### src/rtl/axi4_reg_cfg_sequencer.sv
// AXI4-Lite write-only master that replays a fixed (address, data) table into a register slave.
// One transaction in flight; stops on the first error response or timeout.
module axi4_reg_cfg_sequencer #(
    parameter int unsigned AXI_DATA_WIDTH_P = 32,
    parameter int unsigned AXI_ADDR_WIDTH_P = 16,
    parameter int unsigned NR_OF_WRITES_P   = 4,
    parameter int unsigned TIMEOUT_P        = 255,
    localparam int unsigned IdxW = (NR_OF_WRITES_P > 1) ? $clog2(NR_OF_WRITES_P) : 1
) (
    input  logic                                       clk,
    input  logic                                       rst_n,
    input  logic                                       start,
    input  logic [NR_OF_WRITES_P*AXI_ADDR_WIDTH_P-1:0] cfg_addr,
    input  logic [NR_OF_WRITES_P*AXI_DATA_WIDTH_P-1:0] cfg_data,
    output logic                                       busy,
    output logic                                       done,
    output logic                                       error,
    output logic [IdxW-1:0]                            err_index,
    output logic [AXI_ADDR_WIDTH_P-1:0]                awaddr,
    output logic                                       awvalid,
    input  logic                                       awready,
    output logic [AXI_DATA_WIDTH_P-1:0]                wdata,
    output logic [AXI_DATA_WIDTH_P/8-1:0]              wstrb,
    output logic                                       wvalid,
    input  logic                                       wready,
    input  logic [1:0]                                 bresp,
    input  logic                                       bvalid,
    output logic                                       bready
);

    localparam int unsigned TimerW = $clog2(TIMEOUT_P + 1);

    typedef enum logic [1:0] {StIdle, StIssue, StResp, StFin} state_e;

    state_e                      state_q, state_d;
    logic [IdxW-1:0]             index_q, index_d;
    logic [IdxW-1:0]             err_index_q, err_index_d;
    logic [TimerW-1:0]           timer_q, timer_d;
    logic                        busy_q, busy_d;
    logic                        done_q, done_d;
    logic                        error_q, error_d;
    logic                        awvalid_q, awvalid_d;
    logic                        wvalid_q, wvalid_d;
    logic                        bready_q, bready_d;
    logic [AXI_ADDR_WIDTH_P-1:0] awaddr_q, awaddr_d;
    logic [AXI_DATA_WIDTH_P-1:0] wdata_q, wdata_d;

    logic [IdxW-1:0] index_nxt;
    logic            timeout;
    logic            b_hs;
    logic            last_entry;

    assign index_nxt  = index_q + IdxW'(1);
    assign timeout    = (timer_q == TimerW'(TIMEOUT_P - 1));
    assign b_hs       = bvalid && bready_q;
    assign last_entry = (index_q == IdxW'(NR_OF_WRITES_P - 1));

    always_ff @(posedge clk) begin
        if (!rst_n) begin
            state_q     <= StIdle;
            index_q     <= '0;
            err_index_q <= '0;
            timer_q     <= '0;
            busy_q      <= 1'b0;
            done_q      <= 1'b0;
            error_q     <= 1'b0;
            awvalid_q   <= 1'b0;
            wvalid_q    <= 1'b0;
            bready_q    <= 1'b0;
            awaddr_q    <= '0;
            wdata_q     <= '0;
        end else begin
            state_q     <= state_d;
            index_q     <= index_d;
            err_index_q <= err_index_d;
            timer_q     <= timer_d;
            busy_q      <= busy_d;
            done_q      <= done_d;
            error_q     <= error_d;
            awvalid_q   <= awvalid_d;
            wvalid_q    <= wvalid_d;
            bready_q    <= bready_d;
            awaddr_q    <= awaddr_d;
            wdata_q     <= wdata_d;
        end
    end

    always_comb begin
        state_d     = state_q;
        index_d     = index_q;
        err_index_d = err_index_q;
        timer_d     = timer_q;
        busy_d      = busy_q;
        done_d      = 1'b0;
        error_d     = error_q;
        awvalid_d   = awvalid_q;
        wvalid_d    = wvalid_q;
        bready_d    = bready_q;
        awaddr_d    = awaddr_q;
        wdata_d     = wdata_q;

        unique case (state_q)
            StIdle: begin
                if (start) begin
                    state_d   = StIssue;
                    index_d   = '0;
                    timer_d   = '0;
                    error_d   = 1'b0;
                    busy_d    = 1'b1;
                    awaddr_d  = cfg_addr[0 +: AXI_ADDR_WIDTH_P];
                    wdata_d   = cfg_data[0 +: AXI_DATA_WIDTH_P];
                    awvalid_d = 1'b1;
                    wvalid_d  = 1'b1;
                end
            end
            StIssue: begin
                // bvalid is deliberately ignored here; a response before both handshakes is bogus.
                timer_d   = timer_q + TimerW'(1);
                awvalid_d = awvalid_q && !awready;
                wvalid_d  = wvalid_q && !wready;
                if (timeout) begin
                    awvalid_d   = 1'b0;
                    wvalid_d    = 1'b0;
                    bready_d    = 1'b0;
                    error_d     = 1'b1;
                    err_index_d = index_q;
                    busy_d      = 1'b0;
                    state_d     = StIdle;
                end else if (!awvalid_d && !wvalid_d) begin
                    bready_d = 1'b1;
                    state_d  = StResp;
                end
            end
            StResp: begin
                timer_d = timer_q + TimerW'(1);
                if (b_hs) begin
                    bready_d = 1'b0;
                    if (bresp != 2'b00) begin
                        error_d     = 1'b1;
                        err_index_d = index_q;
                        busy_d      = 1'b0;
                        state_d     = StIdle;
                    end else if (last_entry) begin
                        done_d  = 1'b1;
                        busy_d  = 1'b0;
                        state_d = StFin;
                    end else begin
                        index_d   = index_nxt;
                        timer_d   = '0;
                        awaddr_d  = cfg_addr[int'(index_nxt)*AXI_ADDR_WIDTH_P +: AXI_ADDR_WIDTH_P];
                        wdata_d   = cfg_data[int'(index_nxt)*AXI_DATA_WIDTH_P +: AXI_DATA_WIDTH_P];
                        awvalid_d = 1'b1;
                        wvalid_d  = 1'b1;
                        state_d   = StIssue;
                    end
                end else if (timeout) begin
                    bready_d    = 1'b0;
                    error_d     = 1'b1;
                    err_index_d = index_q;
                    busy_d      = 1'b0;
                    state_d     = StIdle;
                end
            end
            // done is high for this single cycle, so a start here is not sampled.
            StFin: begin
                state_d = StIdle;
            end
            default: begin
                state_d = StIdle;
            end
        endcase
    end

    always_comb begin
        busy      = busy_q;
        done      = done_q;
        error     = error_q;
        err_index = err_index_q;
        awaddr    = awaddr_q;
        awvalid   = awvalid_q;
        wdata     = wdata_q;
        wstrb     = '1;
        wvalid    = wvalid_q;
        bready    = bready_q;
    end

endmodule
### config.mk
export PLATFORM = asap7
export DESIGN_NAME = axi4_reg_cfg_sequencer
export DESIGN_NICKNAME = d
export VERILOG_FILES = /design/src/rtl/axi4_reg_cfg_sequencer.sv
export SDC_FILE = /design/constraint.sdc
export NUM_CORES = 1
export LEC_CHECK = 0
export CORE_MARGIN = 0.5
export CORE_UTILIZATION = 59
export CORNER = WC
export CTS_BUF_LIST = BUFx8_ASAP7_75t_R
export CTS_CLUSTER_DIAMETER = 40
export DETAILED_ROUTE_END_ITERATION = 8
export DONT_BUFFER_PORTS = 1
export PLACE_DENSITY = 0.85
export SYNTH_ARGS = -nofsm -noshare
export SYNTH_HDL_FRONTEND = slang
export SYNTH_SLANG_ARGS = --single-unit
### constraint.sdc
# times in ps, capacitances in fF
create_clock -name clk -period 438 [get_ports clk]
set_clock_uncertainty 20 [all_clocks]
set_input_delay 87.6 -clock clk [delete_from_list [all_inputs] [get_ports clk]]
set_output_delay 87.6 -clock clk [all_outputs]
set_load 10 [all_outputs]
==> results of run 1 <==
[metrics by stage]
stage | power, mW | utilization, %
final | 0.445 | 59.5
after global routing | 0.456 | 59.5
after CTS | 0.446 | 59.5
after detailed placement | 0.330 | 57.5
after global placement | 0.329 | 57.5
after floorplan | 0.335 | -
[area by class of cell]
cell class              instances  area, um^2
flip-flops and latches         68        19.9
fillers                       604        47.5
clock buffers                  10        1.75
well taps                      80        2.33
clock inverters                 6       0.379
tie cells                       4       0.175
repair buffers                 41        3.81
multi-input cells             356        38.5
inverters                      67        3.00
[synthesized netlist by cell type, drive strengths merged, types with 3 or more instances]
cell | instances | area (um^2)
OR3 | 4 | 0.350
DFFHQN | 68 | 19.8
AOI21 | 4 | 0.467
OR2 | 5 | 0.437
AO22 | 16 | 2.10
AO32 | 16 | 1.87
OAI21 | 6 | 0.700
INV | 67 | 2.97
OA21 | 9 | 0.919
OR4 | 3 | 0.306
AND2 | 10 | 0.875
NAND2 | 55 | 4.81
AO21 | 83 | 7.26
AO222 | 32 | 5.60
BUF | 112 | 9.30
AND3 | 8 | 0.714
OA211 | 54 | 6.30
AND4 | 38 | 3.92
NOR2 | 3 | 0.262
XOR2 | 3 | 0.481
[report_power, final]
| group | total (mW) | leakage, nW | switching [mW] | internal (mW) |
|---|---|---|---|---|
| logic | 0.152 | 585 | 0.0949 | 0.0567 |
| registers | 0.176 | 188 | 0.0106 | 0.165 |
| clock network | 0.117 | 38.0 | 0.0529 | 0.0638 |
[timing repair]
action                                 CTS  global route
resized for setup                        2             1
hold buffers                             1             0
setup buffers                            0             0
endpoints found under the hold margin   13             0
setup endpoints to repair               37             2
pin swaps                                0             0
[per-layer routing]
metal | global-route usage [%] | routed length, um
M2 | 27.1 | 514
M3 | 26.6 | 719
M4 | 6.11 | 247
M5 | 5.35 | 133
M6 | 0 | 0
M7 | 0 | 0
[flip-flops by register name, summed over array words and instances (netlist names), 2 cells and up]
register   cells
awaddr        16
err_index      2
index_q        2
state_q        2
timer_q        8
wdata         32
[critical path, cell delays in order, from the launching register on]
cell and delay [ps]:
DFFHQNx2 118, AND2x2 48, AND3x4 66, AO222x2 78, AO21x1 35, OA211x2 49
[final timing paths]
| kind | depth (start not counted) | endpoint | slack [ps] | from |
|---|---|---|---|---|
| min reg2reg | 2 | timer_q[5] | 81 | timer_q[5] |
| min | 2 | busy | 17 | rst_n |
| max | 5 | wdata[21] | -1 | index_q[0] |
| max reg2reg | 5 | wdata[21] | -1 | index_q[0] |
[cells by family (layout without fill, tap and decap cells)]
| kind of cell | after synthesis | count (layout) |
|---|---|---|
| AO/OA/AOI/OAI | 223 | 223 |
| buffers and inverters | 179 | 124 |
| AND/OR/NAND/NOR | 129 | 129 |
| flip-flops | 68 | 68 |
| XOR/XNOR | 4 | 4 |
| other | 1 | 4 |
[layout by cell type (no fill, tap or decap), types with 2 or more instances in the layout]
| master | n |
|---|---|
| OR4x1 | 3 |
| INVx3 | 4 |
| NAND2x1 | 55 |
| AOI21x1 | 4 |
| AO21x1 | 83 |
| INVx1 | 66 |
| BUFx8 | 10 |
| OA21x2 | 9 |
| INVx2 | 2 |
| XOR2x2 | 3 |
| BUFx2 | 29 |
| AO22x1 | 16 |
| OR5x1 | 2 |
| OA211x2 | 54 |
| AND2x2 | 10 |
| BUFx6f | 11 |
| AND3x1 | 7 |
| DFFHQNx1 | 66 |
| DFFHQNx2 | 2 |
| NOR2x1 | 3 |
| AND4x2 | 3 |
| OR2x2 | 5 |
| OR3x1 | 3 |
| AO222x2 | 32 |
| AO32x1 | 16 |
| OAI21x1 | 6 |
| AND4x1 | 35 |
| TIEHIx1 | 4 |
==> metrics.yaml, run 1 <==
status:
  run_status: "complete, but fails checks"
  violations_in_the_final_reports: "setup timing"
placed_design:
  port_buffers: 0
  place_inst: 615
  place_area_um2: 67.4
  post-place-ws_ps: -16.9
  place.gp.congestion: 0.573
  hpwlAfterDp_um: 1170
run:
  cap_viol_max_count: 0
clock_network:
  tritoncts_num_sinks: 68
  ctsHtreeMaxLevel: 3
  worst_setup_hold_path_clk_slew_ps: 23
  clkLatencyLatePin_ps: 76
  cts.path.max_buffers: 2
  cts_tree: "built"
  cts.root.buffer_cell: "BUFx8"
  cts_made_buffers: 9
sta:
  worst_pin_slew_ps: 175
  clock.fmax_mhz: 2280
  finalSetupViolCount: 5
  final_period_util_pct: 100
  finalWorstSetupSlack_ps: -1.40
  unrepaired_setup_endpoints_after_global_routing: "no"
  setup_tns_ps: -3.36
  worst_hold_slack_ps: 16.9
  finalHoldViolCount: 0
  finalCriticalPeriod_ps: 439
  timing.final.max_slew_violations: 0
  timing.max_slew.rel_slack_pct: 45.3
die:
  core_area_um2: 117
  fp.dieW_um: 11.9
  initial_utilization_pct: 60.1
  rows: 40
  boundaryPins: 260
  die_height_um: 11.9
  fp.dieArea_um2: 142
global_routing:
  track_usage_pct: 13.3
  first_pass_grt_wire_length_um: 2410
  largest_net_degree_at_the_start_of_global_routing: 57
  overflow_left_after_global_routing: 0
  number_of_global_route_vias_before_repair: 5372
setup_path:
  cp_capture_type: "register"
  arrival_time_reported_for_the_critical_path_endpoint_ps: 487
  cp_max_fo: 32
  critical_path_required_ps: 485
  critical_path.startpoint_type: "register"
  crit_type: "reg2reg"
synth:
  ys.flop_type: "DFFHQNx1"
  synth.distinct_cells: 35
  ys_ff_latch: 68
  synth_warnings: 1
  synthCells: 604
  synth_fa_ha_area_share_pct: 0
  synth_compound_area_share_pct: 36.4
  synthXorXnorAreaFrac_pct: 0.910
  synth.avg_cell_area_um2: 0.117
  synthSimpleGateAreaFrac_pct: 17.1
  synth_seq_area_share_pct: 28.1
  mappedNetlistArea_um2: 70.5
  synth_comb_area_leader: "compound AO/OA/AOI/OAI gates"
  async_reset_ff_share_pct: 0
cells_and_area:
  design_area_um2: 69.8
  finalNetCount: 747
  stdcell_count: 632
  layout-drive-gt1-share_pct: 32.4
  diodes: 0
  layout-area-overhead-vs-synth_pct: -1.03
detailed_routing:
  drt-initial-drc-count: 179
  antenna_violating_nets_post_route: 0
  vias_per_cell: 8.80
  avgRoutedWirePerCell_um: 2.55
  post-route-drc-count: 0
  number_of_vias_after_detailed_routing: 5560
  drt_first_pass_iters: 4
  drt_wl_total_um: 1610
pwr:
  leakagePower_nw: 811
  p_per_area_nw_per_um2: 6370
  ir_drop_v: 0.00383
worst_hold_path:
  timing.hold.worst.class: "in2reg"
(Power assumes the default switching activity.)
==> inputs of run 2 (changes only) <==
--- a/config.mk
+++ b/config.mk
@@ -5,6 +5,7 @@
 export SDC_FILE = /design/constraint.sdc
 export NUM_CORES = 1
 export LEC_CHECK = 0
+export CORE_ASPECT_RATIO = 1.2
 export CORE_MARGIN = 0.5
 export CORE_UTILIZATION = 59
 export CORNER = WC
==> run 2 against run 1 <==
  * The flow now finishes without violations
  * Largest cell class unchanged
  * Largest power group unchanged
  * Non-clock buffer count decreased by 6
  * Global-route usage hardly changed
  * Register-to-register slack better by 13 ps
  * Cell count up 0.32%
  * Sequential cell count stayed put
  * First-iteration DRC count is 18% lower
  * Die area about the same
  * Design area shrank 0.50%
==> metrics.yaml, run 2 (same netlist as run 1, synthesis figures left out) <==
run:
  cap_viol_max_count: 0  # unchanged
sta:
  finalCriticalPeriod_ps: 426  # -13.3 ps
  finalSetupViolCount: 0  # -5
  final_period_util_pct: 97.3  # -3.0 points
  worst_pin_slew_ps: 173  # -2.00 ps
  timing.max_slew.rel_slack_pct: 45.9  # +0.63 points
  timing.final.max_slew_violations: 0  # unchanged
  finalHoldViolCount: 0  # unchanged
  setup_tns_ps: 0  # +3.36 ps
  clock.fmax_mhz: 2350  # +3.1%
  unrepaired_setup_endpoints_after_global_routing: "no"
detailed_routing:
  antenna_violating_nets_post_route: 0  # unchanged
  number_of_vias_after_detailed_routing: 5480  # -1.4%
  avgRoutedWirePerCell_um: 2.50  # -1.9%
  drt_first_pass_iters: 4  # unchanged
  drt_wl_total_um: 1590  # -1.6%
  vias_per_cell: 8.64  # -1.7%
  post-route-drc-count: 0  # unchanged
  drt-initial-drc-count: 147  # -18%
placed_design:
  hpwlAfterDp_um: 1130  # -3.8%
  place.gp.congestion: 0.577  # +0.66%
  port_buffers: 0  # unchanged
global_routing:
  first_pass_grt_wire_length_um: 2450  # +1.7%
  track_usage_pct: 13.3  # +0.025 points
  m3_usage_in_global_routing_pct: 26.4  # -0.23 points
  global_routing_usage_on_m4_pct: 5.44  # -0.67 points
  overflow_left_after_global_routing: 0  # unchanged
  largest_net_degree_at_the_start_of_global_routing: 59  # +3.5%
  grtUsagem2_pct: 28.0  # +0.84 points
  grt.busiest_layer: "M2"
  number_of_global_route_vias_before_repair: 5297  # -1.4%
die:
  fp.dieArea_um2: 142  # about the same
  boundaryPins: 260  # unchanged
  rows: 44  # +10%
  initial_utilization_pct: 59.7  # -0.42 points
  core_area_um2: 118  # +0.70%
  die_height_um: 13.0  # +8.8%
  fp.dieW_um: 11.0  # -8.0%
worst_hold_path:
  min_path_cells: 1  # -1
  worst_hold_start: "rst_n"
  timing.hold.worst_endpoint: "wvalid"
  timing.hold.worst.class: "in2reg"
cells_and_area:
  layout_commonest_cell: "AO21x1"
  finalNetCount: 741  # -0.80%
  layout-drive-gt1-share_pct: 31.7  # -0.74 points
  layout-area-overhead-vs-synth_pct: -1.53
  fillerInstances: 601  # -0.50%
  max_reg_flops: 32  # unchanged
  layout.cells.most_common_list: "AO21x1 (83), INVx1 (66), DFFHQNx1 (66), NAND2x1 (55), OA211x2 (54)"
  diodes: 0  # unchanged
pwr:
  p_per_area_nw_per_um2: 6460  # +1.3%
  ir_drop_v: 0.00244  # -36%
  leakagePower_nw: 798  # -1.5%
  power.total_mw: 0.448  # +0.81%
setup_path:
  arrival_time_reported_for_the_critical_path_endpoint_ps: 476  # -11 ps
  cp_max_fo: 8  # -75%
  reg2reg_to: "busy"
  worstRegToRegCells: 6  # +1
  critical_path.startpoint_type: "register"
  worst-r2r-setup-slack_ps: 12  # +13 ps
  critical_path_required_ps: 488  # +3 ps
  cp_capture_type: "register"
  rr_startpoint: "timer_q[3]"
  crit_type: "reg2reg"
clock_network:
  post_cts_repair_setup_buffers: 0  # unchanged
  worst_setup_hold_path_clk_slew_ps: 22  # about the same
  clkLatencyLatePin_ps: 75  # about the same
  ctsHtreeMaxLevel: 3  # unchanged
  cts.path.max_buffers: 2  # unchanged
  tritoncts_num_sinks: 68  # unchanged
  cts.root.buffer_cell: "BUFx8"
  cts_tree: "built"
  cts_made_buffers: 9  # unchanged
status:
  run_status: "complete, no violations"
-- run 2: changes by cell type in the layout (fill, tap and decap cells not counted), sizes merged --
cell / previous run / this run
INV: 73 / 72
BUF: 51 / 46
-- run 2: worst max path at each step --
stage	from	end	depth (start not counted)
6_report	timer_q[3]	busy	6
5_1_grt	state_q[0]	err_index[1]	5
3_5_place_dp	state_q[1]	awaddr[8]	5
3_3_place_gp	state_q[1]	awaddr[3]	5
4_1_cts	index_q[0]	wdata[30]	5
2_1_floorplan	state_q[0]	timer_q[4]	6
-- run 2: critical path: stages, from the launching register on --
cell and delay [ps]:
DFFHQNx1 91, OR4x1 69, OR5x1 76, BUFx2 56, OA21x2 38, AO21x1 35
OA21x2 36
-- run 2: timing repair --
item	CTS	global route
hold endpoints to repair	11	0
hold buffers	1	0
resized for setup	2	1
setup endpoints to repair	32	11
-- run 2: report_power, final --
part | switching (mW) | total, mW | internal, mW | leakage [nW]
Sequential | 0.0108 | 0.176 | 0.165 | 188
Clock | 0.0537 | 0.123 | 0.0696 | 40.9
Combinational | 0.0936 | 0.149 | 0.0548 | 569
Total | 0.158 | 0.448 | 0.289 | 798
-- run 2: metrics by stage --
stage / area (um^2) / setup slack, ps / utilization, % / instances / hold slack (ps)
6_report: 69.4 / 11.9 / 58.8 / 634 / 6.20
3_3_place_gp: 67.0 / -8.56 / 56.7 / 617 / 77.3
4_1_cts: 69.4 / 4.22 / 58.8 / 634 / 2.49
3_5_place_dp: 67.0 / -15.4 / 56.7 / 617 / 76.9
2_1_floorplan: 70.7 / -1.25 / - / 607 / 76.8
5_1_grt: 69.4 / 3.09 / 58.8 / 634 / 3.28
-- run 2: cell type report --
cell class,count,area (um^2),area share (%)
Sequential cell,68,19.9,28.6
Timing Repair Buffer,35,3.09,4.45
Multi-Input combinational cell,356,38.5,55.4
Tap cell,88,2.57,3.70
Clock buffer,11,1.92,2.77
Clock inverter,5,0.335,0.483
Tie cell,4,0.175,0.252
Inverter,67,3.00,4.33
-- run 2: metal layers --
| layer | vias up | share of wire [%] | wire length [um] |
|---|---|---|---|
| M7 | - | 0 | 0 |
| M6 | 0 | 0 | 0 |
| M5 | 0 | 7.0 | 111 |
| M4 | 158 | 15 | 244 |
| M3 | 556 | 46 | 731 |
| M2 | 2734 | 31 | 500 |
| M1 | 2032 | - | - |
==> inputs of run 3 (changes only) <==
--- a/config.mk
+++ b/config.mk
@@ -7,13 +7,13 @@
 export LEC_CHECK = 0
 export CORE_ASPECT_RATIO = 1.2
 export CORE_MARGIN = 0.5
-export CORE_UTILIZATION = 59
+export CORE_UTILIZATION = 65
 export CORNER = WC
 export CTS_BUF_LIST = BUFx8_ASAP7_75t_R
 export CTS_CLUSTER_DIAMETER = 40
 export DETAILED_ROUTE_END_ITERATION = 8
 export DONT_BUFFER_PORTS = 1
-export PLACE_DENSITY = 0.85
+export PLACE_DENSITY = 0.89
 export SYNTH_ARGS = -nofsm -noshare
 export SYNTH_HDL_FRONTEND = slang
 export SYNTH_SLANG_ARGS = --single-unit
==> constraint.sdc (replaced) <==
# times in ps, capacitances in fF
create_clock -name clk -period 410 [get_ports clk]
set_clock_uncertainty 20 [all_clocks]
set_input_delay 82 -clock clk [delete_from_list [all_inputs] [get_ports clk]]
set_output_delay 82 -clock clk [all_outputs]
set_load 10 [all_outputs]
==> run 3 against run 2 <==
  * Sequential share of layout area shrank 0.94 points
  * Total power grew 8.2%
  * Critical path depth is the same
  * Non-clock buffer count grew 19
  * Die area shrank 8.5%
  * First-iteration DRC count grew 17%
  * Combinational power grew 13%
  * Clock power grew 6%
  * Cell count grew 2.5%
  * Global-route usage grew 1.1 points
  * Design area grew 3.4%
  * Maximum frequency grew 4.5%
  * Largest cell class unchanged
  * Largest power group unchanged
==> metrics.yaml, run 3 (same netlist as run 1, synthesis figures left out) <==
global_routing:
  largest_net_degree_at_the_start_of_global_routing: 57  # -3.4%
  number_of_global_route_vias_before_repair: 5215  # -1.5%
  first_pass_grt_wire_length_um: 2410  # -1.6%
  overflow_left_after_global_routing: 0  # unchanged
  track_usage_pct: 14.4  # +1.1 points
die:
  fp.dieW_um: 10.5  # -4.3%
  die_height_um: 12.4  # -4.4%
  core_area_um2: 107  # -9.2%
  initial_utilization_pct: 65.8  # +6.1 points
  rows: 42  # -4.5%
  boundaryPins: 260  # unchanged
  fp.dieArea_um2: 130  # -8.5%
detailed_routing:
  antenna_violating_nets_post_route: 0  # unchanged
  drt_wl_total_um: 1660  # +4.5%
  drt_first_pass_iters: 4  # unchanged
  number_of_vias_after_detailed_routing: 5667  # +3.4%
  drt-initial-drc-count: 172  # +17%
  avgRoutedWirePerCell_um: 2.55  # +2.0%
  post-route-drc-count: 0  # unchanged
  vias_per_cell: 8.72  # +0.87%
clock_network:
  cts_made_buffers: 9  # unchanged
  cts_tree: "built"
  cts.path.max_buffers: 2  # unchanged
  tritoncts_num_sinks: 68  # unchanged
  clkLatencyLatePin_ps: 75  # about the same
  cts.root.buffer_cell: "BUFx8"
  worst_setup_hold_path_clk_slew_ps: 24  # +2 ps
  ctsHtreeMaxLevel: 3  # unchanged
cells_and_area:
  layout_commonest_cell: "AO21x1"
  diodes: 0  # unchanged
  stdcell_count: 650  # +2.5%
  layout-area-overhead-vs-synth_pct: 1.80
  layout.cells.most_common_list: "AO21x1 (83), DFFHQNx1 (66), INVx1 (63), NAND2x1 (54), OA211x2 (54)"
  layout-drive-gt1-share_pct: 35.0  # +3.3 points
  max_reg_flops: 32  # unchanged
  finalNetCount: 761  # +2.7%
setup_path:
  critical_path_required_ps: 458  # -30 ps
  critical_path.startpoint_type: "register"
  arrival_time_reported_for_the_critical_path_endpoint_ps: 456  # -20 ps
  cp_max_fo: 8  # unchanged
  crit_type: "reg2reg"
  cp_capture_type: "register"
pwr:
  clockPowerShare_pct: 26.7  # -0.8 points
  power_frac_seq_pct: 38.5  # -0.7 points
  power.total_mw: 0.485  # +8.2%
  power_switching_mw: 0.175  # +10%
  p_per_area_nw_per_um2: 6760  # +4.7%
  ir_drop_v: 0.00292  # +20%
  combinationalPowerShare_pct: 34.7  # +1.5 points
  power_report.internal_total_mw: 0.310  # +7.0%
  leakagePower_nw: 859  # +7.6%
  p_sw_share_pct: 36.0  # +0.71 points
sta:
  finalCriticalPeriod_ps: 408  # -18.5 ps
  worst_hold_slack_ps: 18.0  # +11.8 ps
  unrepaired_setup_endpoints_after_global_routing: "yes"
  final_period_util_pct: 99.4  # +2.1 points
  timing.final.max_slew_violations: 0  # unchanged
  finalHoldViolCount: 0  # unchanged
  worst_pin_slew_ps: 172  # -1.40 ps
  finalSetupViolCount: 0  # unchanged
  timing.max_slew.rel_slack_pct: 46.3  # +0.44 points
  finalWorstSetupSlack_ps: 2.42  # -9.52 ps
  clock.fmax_mhz: 2450  # +4.5%
run:
  cap_viol_max_count: 0  # unchanged
placed_design:
  place_inst: 622  # +0.81%
  place.gp.congestion: 0.574  # -0.54%
  port_buffers: 0  # unchanged
  post-place-ws_ps: -29.7  # -14.3 ps
  hpwlAfterDp_um: 1170  # +3.7%
worst_hold_path:
  timing.hold.worst.class: "in2reg"
status:
  run_status: "complete, no violations"
## run 3: layout make-up
class / count / area [um^2]
tie cells: 4 / 0.175
inverters: 67 / 3.02
flip-flops and latches: 68 / 19.9
clock buffers: 10 / 1.75
well taps: 84 / 2.45
clock inverters: 6 / 0.467
fillers: 535 / 35.4
repair buffers: 54 / 5.41
multi-input cells: 357 / 38.6
## run 3: power by group through the flow
stage / logic (mW) / registers, mW / clock network [mW]
after CTS: 0.162 / 0.187 / 0.130
after detailed placement: 0.159 / 0.192 / 0
after global placement: 0.157 / 0.192 / 0
after floorplan: 0.170 / 0.191 / 0
final: 0.168 / 0.187 / 0.130
after global routing: 0.174 / 0.188 / 0.135
## run 3: worst paths after layout
| path | startpoint | end | slack (ps) | cells after the start |
|---|---|---|---|---|
| max | index_q[0] | wdata[26] | 2 | 6 |
| min reg2reg | timer_q[1] | timer_q[1] | 89 | 2 |
| max reg2reg | index_q[0] | wdata[26] | 2 | 6 |
| min | rst_n | wdata[18] | 18 | 1 |
## run 3: through the flow
step	setup TNS (ps)	area [um^2]	util, %
finish	0	71.8	67.0
floorplan	-1127	71.3	-
detailed placement	-576	67.7	63.2
global route	-58.3	71.8	67.0
global placement	-261	67.7	63.2
CTS	0	70.7	65.9
## run 3: critical path: stages, from the launching register on
cell	delay, ps
DFFHQNx2	103
BUFx2	44
NOR2x2	21
OR3x2	71
AO32x1	55
AO21x1	35
OA211x2	49
## run 3: routing by layer
metal	wire length (um)	global-route usage (%)	share of wire (%)
M4	255	5.69	15
M7	0	0	0
M3	747	27.2	45
M5	139	6.71	8.4
M6	0	0	0
M2	517	31.4	31
## run 3: what timing repair did
item,CTS,global route
pin swaps,2,6
cloned,1,3
endpoints found under the hold margin,13,0
hold buffers,1,0
setup buffers,5,2
setup endpoints to repair,54,46
resized for setup,4,18
